<file path="config.mk">
export PLATFORM = ihp-sg13g2
export DESIGN_NAME = ulx3s_pll_phase_ctrl
export DESIGN_NICKNAME = d
export VERILOG_FILES = /design/src/rtl/ulx3s_pll_phase_ctrl_pkg.sv /design/src/rtl/ulx3s_pll_phase_ctrl_sync2.sv /design/src/rtl/ulx3s_pll_phase_ctrl.sv
export SDC_FILE = /design/constraint.sdc
export NUM_CORES = 1
export LEC_CHECK = 0
export BUFFER_PORTS_ARGS = -buffer_cell sg13g2_buf_1
export CORE_MARGIN = 18
export CORE_UTILIZATION = 45
export DETAILED_ROUTE_END_ITERATION = 6
export PLACE_DENSITY_LB_ADDON = 0.3
export SYNTH_ARGS = -nofsm -noshare
export SYNTH_HDL_FRONTEND = slang
export SYNTH_SLANG_ARGS = --single-unit
</file>
<file path="constraint.sdc">
create_clock -name clk -period 3.7 [get_ports clk]
set_input_delay 0.185 -clock clk [delete_from_list [all_inputs] [get_ports clk]]
set_output_delay 0.185 -clock clk [all_outputs]
set_load 0.05 [all_outputs]
</file>
<file path="src/rtl/ulx3s_pll_phase_ctrl_pkg.sv">
// rtl/ulx3s_pll_phase_ctrl_pkg.sv - shared FSM state and output-select encodings
package ulx3s_pll_phase_ctrl_pkg;

  typedef enum logic [2:0] {
    IDLE     = 3'd0,
    SETUP    = 3'd1,
    PULSE    = 3'd2,
    SETTLE   = 3'd3,
    WAITLOCK = 3'd4,
    DONE     = 3'd5,
    ERR      = 3'd6
  } state_t;

  localparam logic [1:0] SEL_CLKOS  = 2'b00;
  localparam logic [1:0] SEL_CLKOS2 = 2'b01;
  localparam logic [1:0] SEL_CLKOS3 = 2'b10;
  localparam logic [1:0] SEL_CLKOP  = 2'b11;

  function automatic int max4(input int a, input int b, input int c, input int d);
    int m;
    m = a;
    if (b > m) m = b;
    if (c > m) m = c;
    if (d > m) m = d;
    return m;
  endfunction

endpackage

</file>
<file path="src/rtl/ulx3s_pll_phase_ctrl_sync2.sv">
// rtl/ulx3s_pll_phase_ctrl_sync2.sv - two-flop synchronizer for the PLL lock input
module sync2 (
  input  logic clk,
  input  logic rst_n,
  input  logic d,
  output logic q
);

  logic meta;

  always_ff @(posedge clk or negedge rst_n) begin
    if (!rst_n) begin
      meta <= 1'b0;
      q    <= 1'b0;
    end else begin
      meta <= d;
      q    <= meta;
    end
  end

endmodule

</file>
<file path="src/rtl/ulx3s_pll_phase_ctrl.sv">
// rtl/ulx3s_pll_phase_ctrl.sv - ECP5 PLL dynamic phase stepper with per-output offset tracking
module ulx3s_pll_phase_ctrl
  import ulx3s_pll_phase_ctrl_pkg::*;
#(
  parameter int SETUP_CYC  = 4,
  parameter int PULSE_CYC  = 4,
  parameter int SETTLE_CYC = 16,
  parameter int LOCK_TO    = 1024
) (
  input  logic       clk,
  input  logic       rst_n,
  input  logic       req_valid,
  output logic       req_ready,
  input  logic [1:0] req_sel,
  input  logic       req_dir,
  input  logic [7:0] req_count,
  input  logic       pll_locked,
  output logic [1:0] phasesel,
  output logic       phasedir,
  output logic       phasestep,
  output logic       phaseloadreg,
  output logic       done,
  output logic       err,
  output logic       busy,
  input  logic [1:0] rd_sel,
  output logic [7:0] rd_ofs
);

  localparam int TMAX = max4(SETUP_CYC, PULSE_CYC, SETTLE_CYC, LOCK_TO);
  localparam int TW   = $clog2(TMAX + 1);

  localparam logic [TW-1:0] SETUP_END  = TW'(SETUP_CYC - 1);
  localparam logic [TW-1:0] PULSE_END  = TW'(PULSE_CYC - 1);
  localparam logic [TW-1:0] SETTLE_END = TW'(SETTLE_CYC - 1);
  localparam logic [TW-1:0] LOCK_END   = TW'(LOCK_TO - 1);

  state_t        state;
  state_t        state_nx;
  logic          lock_s;
  logic [TW-1:0] timer;
  logic [7:0]    remaining;
  logic [1:0]    sel_q;
  logic          dir_q;
  logic          step_q;
  logic [7:0]    ofs [4];
  logic          accept;
  logic          pulse_end;

  sync2 u_sync2 (
    .clk   (clk),
    .rst_n (rst_n),
    .d     (pll_locked),
    .q     (lock_s)
  );

  assign req_ready    = (state == IDLE) && lock_s;
  assign accept       = req_valid && req_ready;
  assign pulse_end    = (state == PULSE) && (timer == PULSE_END);
  assign phasesel     = sel_q;
  assign phasedir     = dir_q;
  assign phasestep    = step_q;
  assign phaseloadreg = 1'b1;
  assign done         = (state == DONE);
  assign err          = (state == ERR);
  assign busy         = (state != IDLE);

  always_comb begin
    state_nx = state;
    case (state)
      IDLE:     if (accept) state_nx = (req_count == 8'd0) ? DONE : SETUP;
      SETUP:    if (timer == SETUP_END) state_nx = PULSE;
      PULSE:    if (timer == PULSE_END) state_nx = SETTLE;
      SETTLE:   if (timer == SETTLE_END) state_nx = WAITLOCK;
      WAITLOCK: begin
        if (lock_s)                 state_nx = (remaining != 8'd0) ? SETUP : DONE;
        else if (timer == LOCK_END) state_nx = ERR;
      end
      DONE:     state_nx = IDLE;
      ERR:      state_nx = IDLE;
      default:  state_nx = IDLE;
    endcase
  end

  // phasestep is registered from the next state so the PLL sees a glitch-free strobe
  always_ff @(posedge clk or negedge rst_n) begin
    if (!rst_n) begin
      state     <= IDLE;
      timer     <= '0;
      remaining <= 8'd0;
      sel_q     <= SEL_CLKOS;
      dir_q     <= 1'b0;
      step_q    <= 1'b1;
      for (int i = 0; i < 4; i++) ofs[i] <= 8'd0;
    end else begin
      state  <= state_nx;
      timer  <= (state_nx != state) ? '0 : timer + 1'b1;
      step_q <= (state_nx != PULSE);
      if (accept) begin
        sel_q     <= req_sel;
        dir_q     <= req_dir;
        remaining <= req_count;
      end
      if (pulse_end) begin
        ofs[sel_q] <= dir_q ? ofs[sel_q] + 8'd1 : ofs[sel_q] - 8'd1;
        remaining  <= remaining - 8'd1;
      end
    end
  end

  always_comb begin
    rd_ofs = ofs[0];
    case (rd_sel)
      SEL_CLKOS:  rd_ofs = ofs[0];
      SEL_CLKOS2: rd_ofs = ofs[1];
      SEL_CLKOS3: rd_ofs = ofs[2];
      SEL_CLKOP:  rd_ofs = ofs[3];
      default:    rd_ofs = ofs[0];
    endcase
  end

endmodule

</file>
==> qor.yml <==
setup_path:
  critPathSlowestCell: "mux4_1"
  worstSetupPathType: "reg2reg"
  crit_arrival_ns: 2.03
  critPathLaunchType: "flip-flop"
  worstSetupEndpointType: "flip-flop"
  path_cells: "buf_1 -> mux4_1 -> nor4_1 -> a22oi_1 -> xnor2_1 -> o21ai_1"
  crit_fanout: 8
  critPathMaxStageDelay_ns: 0.37
  critPathRequiredTime_ns: 3.89
floorplan:
  die_w_um: 152.2
  n_tap_cell: 0
  core_area_sq_um: 13120
  die-area_sq_um: 23150
  die_h_um: 152.2
  start_util: 0.4628
  io_pins: 34
  row_count: 30
logic_synthesis:
  synth_xor_area_frac: 0.04782
  avgSynthCellArea_sq_um: 18.45
  ys_ff_latch: 60
  synthSimpleGateAreaFrac: 0.2003
  synthDistinctLibCells: 34
  yosys.area.top_type: "dfrbpq_1"
  ys_top_cells_by_area: "dfrbpq_1, mux4_1, o21ai_1"
  synthCells: 329
  syn_nets: 346
  synth_compound_area_frac: 0.09467
  synth_comb_area_leader: "simple AND/OR/NAND/NOR gates"
  syn-cell-area_sq_um: 6071
  synth_mux_area_frac: 0.1276
  seq_area_frac_synth: 0.4842
  yosys_warnings: 1
  yosys.area.top_type_share: 0.4842
outcome:
  status: "finished, violations left"
  violations: "max-fanout violations"
final_layout:
  antenna_cells: 0
  stdcell_count: 388
  stdcell_area_sq_um: 6735
  area_delta_synth_final_pct: 10.94
  drive_gt1_frac: 0.05928
  regArea_sq_um: 2939
  postLayoutCoreUtil: 0.5134
  nets: 403
  final.fill_count: 716
  multi_input_area_sq_um: 2856
routing:
  wl_per_cell_um: 28.12
  post-route-drc-count: 0
  vias: 2715
  ant_nets: 0
  routed-wl-metal3_um: 5161
  viasPerCell: 6.997
  routed-wl-metal4_um: 207
  dr.pass1.iters: 4
  metal2Wirelength_um: 5542
  drtIter0Drc: 176
  finalWirelength_um: 10910
sta:
  period_needed_ns: 1.842
  relSlewSlack: 0.7993
  tightest_slew_ns: 0.5032
  finalCritPeriodShare: 0.4979
  fmax_mhz: 542.8
  clock_skew_ns: 0.003906
  grt_setup_unrepaired: "false"
  final.setup.tns_ns: 0
  setup_violations: 0
  drv_fanout: 1
  slew_viol_final: 0
  hold_viol_final: 0
place:
  dpl_cell_area_sq_um: 6305
  place.gp.congestion: 0.5224
  io_buffers: 32
  hpwl_um: 8103
  dp.cells: 366
power_and_ir_drop:
  vdd_drop_max_uv: 6698
  p_sw_w: 0.0008098
  clock_power_share: 0.200
  combPwrFrac: 0.323
  internal_power_w: 0.001780
  p_sw_frac: 0.3127
  seqPwrFrac: 0.477
  p_leak_nw: 436.8
  power_density_nw_per_um2: 384.6
cts:
  cts.path.max_buffers: 2
  cts.sinks: 60
  clk_latency_ns: 0.33
  cts.reportedPaths.clkPinSlew_ns: 0.03
  numCtsBuffers: 17
  ctsResizeCount: 0
  htree_levels: 4
  root_buffer: "buf_4"
  cts_tree: "built"
min_path:
  hp-class: "in2reg"
global_routing:
  grt_pass1_wl_um: 18300
  antenna_found_initial: 0
  grt_overflow: 0
  grt_max_degree: 17
  grt_usage: 0.06930
  grt_pass1_vias: 2882
job:
  drv_cap: 0
-- synthesized netlist by cell type --
cell,n
xor2_1,8
a21oi_1,12
mux2_1,9
nand3b_1,2
and2_1,8
a21o_1,2
a22oi_1,12
or4_1,1
nor3_1,20
tiehi,1
nand4_1,11
and3_1,7
dfrbpq_1,60
o21ai_1,31
mux2_2,2
or3_1,4
mux4_1,15
nor2_1,13
nor2b_1,3
buf_1,10
and4_1,4
nand2_1,29
nand2b_1,2
xnor2_1,12
nor2_2,1
nand3_1,8
nor4_2,3
buf_2,6
a221oi_1,2
buf_8,1
inv_1,19
buf_4,1
or2_1,2
nor4_1,8
-- power by group through the flow --
stage	Sequential, W	Clock, W	Combinational, W
final	0.00124	0.000518	0.000836
after global placement	0.00124	0	0.000820
after floorplan	0.00122	0	0.000669
after detailed placement	0.00125	0	0.000829
after global routing	0.00125	0.000557	0.000926
after CTS	0.00124	0.000525	0.000836
-- logic make-up after synthesis --
family,Yosys count
other cells,1
flops,60
compound gates,59
simple gates,126
xor+xnor,20
buf+inv,37
mux,26
-- per-layer routing --
layer   part of all wire  track usage
Metal5                 0            0
Metal4             0.019            0
Metal3              0.47       0.1140
Metal2              0.51       0.1698
-- final cells by class --
class,count,area share
inverter,19,0.01536
timing repair buffer,56,0.06169
clock inverter,4,0.003233
multi-input combinational,231,0.4240
clock buffer,17,0.05819
tie,1,0.001078
sequential,60,0.4364
-- final timing paths --
path                            cells after the start                 endpoint  slack, ns                     from
worst min register to register                      0      u_sync2.q$_DFF_PN0_       0.20   u_sync2.meta$_DFF_PN0_
worst min-delay path                                3  phasesel[0]$_DFFE_PN0P_       0.02               req_sel[0]
worst max register to register                      6       ofs[6]$_DFFE_PN0P_       1.86  phasesel[1]$_DFFE_PN0P_
min in group asynchronous                           1      phasestep$_DFF_PN1_       0.14                    rst_n
max in group asynchronous                           5      ofs[23]$_DFFE_PN0P_       2.65                    rst_n
worst max-delay path                                6       ofs[6]$_DFFE_PN0P_       1.86  phasesel[1]$_DFFE_PN0P_
-- cell usage in the layout (no fill, tap or decap) --
cell	synthesis	final
dfrbpq_1	60	60
buf_1	10	55
o21ai_1	31	31
nand2_1	29	29
inv_1	19	23
nor3_1	20	20
buf_8	1	16
mux4_1	15	15
nor2_1	13	13
a21oi_1	12	12
a22oi_1	12	12
xnor2_1	12	12
nand4_1	11	11
mux2_1	9	9
nand3_1	8	8
and2_1	8	8
nor4_1	8	8
xor2_1	8	8
and3_1	7	7
and4_1	4	4
or3_1	4	4
nor4_2	3	3
nor2b_1	3	3
a21o_1	2	2
nand3b_1	2	2
or2_1	2	2
a221oi_1	2	2
nand2b_1	2	2
mux2_2	2	2
or4_1	1	1
nor2_2	1	1
tiehi	1	1
buf_4	1	1
dlygate4sd3_1	0	1
-- flip-flops by register name, indices dropped and copies added (netlist names) --
signal        cells
phasestep         1
remaining         8
u_sync2.q         1
phasedir          1
phasesel          2
ofs              32
timer            11
u_sync2.meta      1
state             3
-- per-stage QoR --
stage	total power [W]	setup WS, ns	hold WS [ns]
5_1_grt	0.002738	1.611	0.01186
3_3_place_gp	0.002058	1.990	0.1896
6_report	0.002590	1.858	0.02138
3_5_place_dp	0.002074	1.893	0.1889
4_1_cts	0.002598	1.876	0.01634
2_1_floorplan	0.001892	2.182	0.1836
-- worst max-delay path: cells and delay by family (launching register included) --
| kind | cells | cell delay, ns |
|---|---|---|
| flip-flops | 1 | 0.34 |
| AO/OA/AOI/OAI | 2 | 0.28 |
| multiplexers | 1 | 0.37 |
| AND/OR/NAND/NOR | 1 | 0.22 |
| buffers and inverters | 1 | 0.30 |
| XOR/XNOR | 1 | 0.19 |
-- timing repair --
| action | 4_1_cts | 5_1_grt |
|---|---|---|
| hold buffers | 1 | 0 |
| hold endpoints to repair | 1 | 0 |
| setup buffers | 0 | 0 |
(Power assumes the default switching activity.)
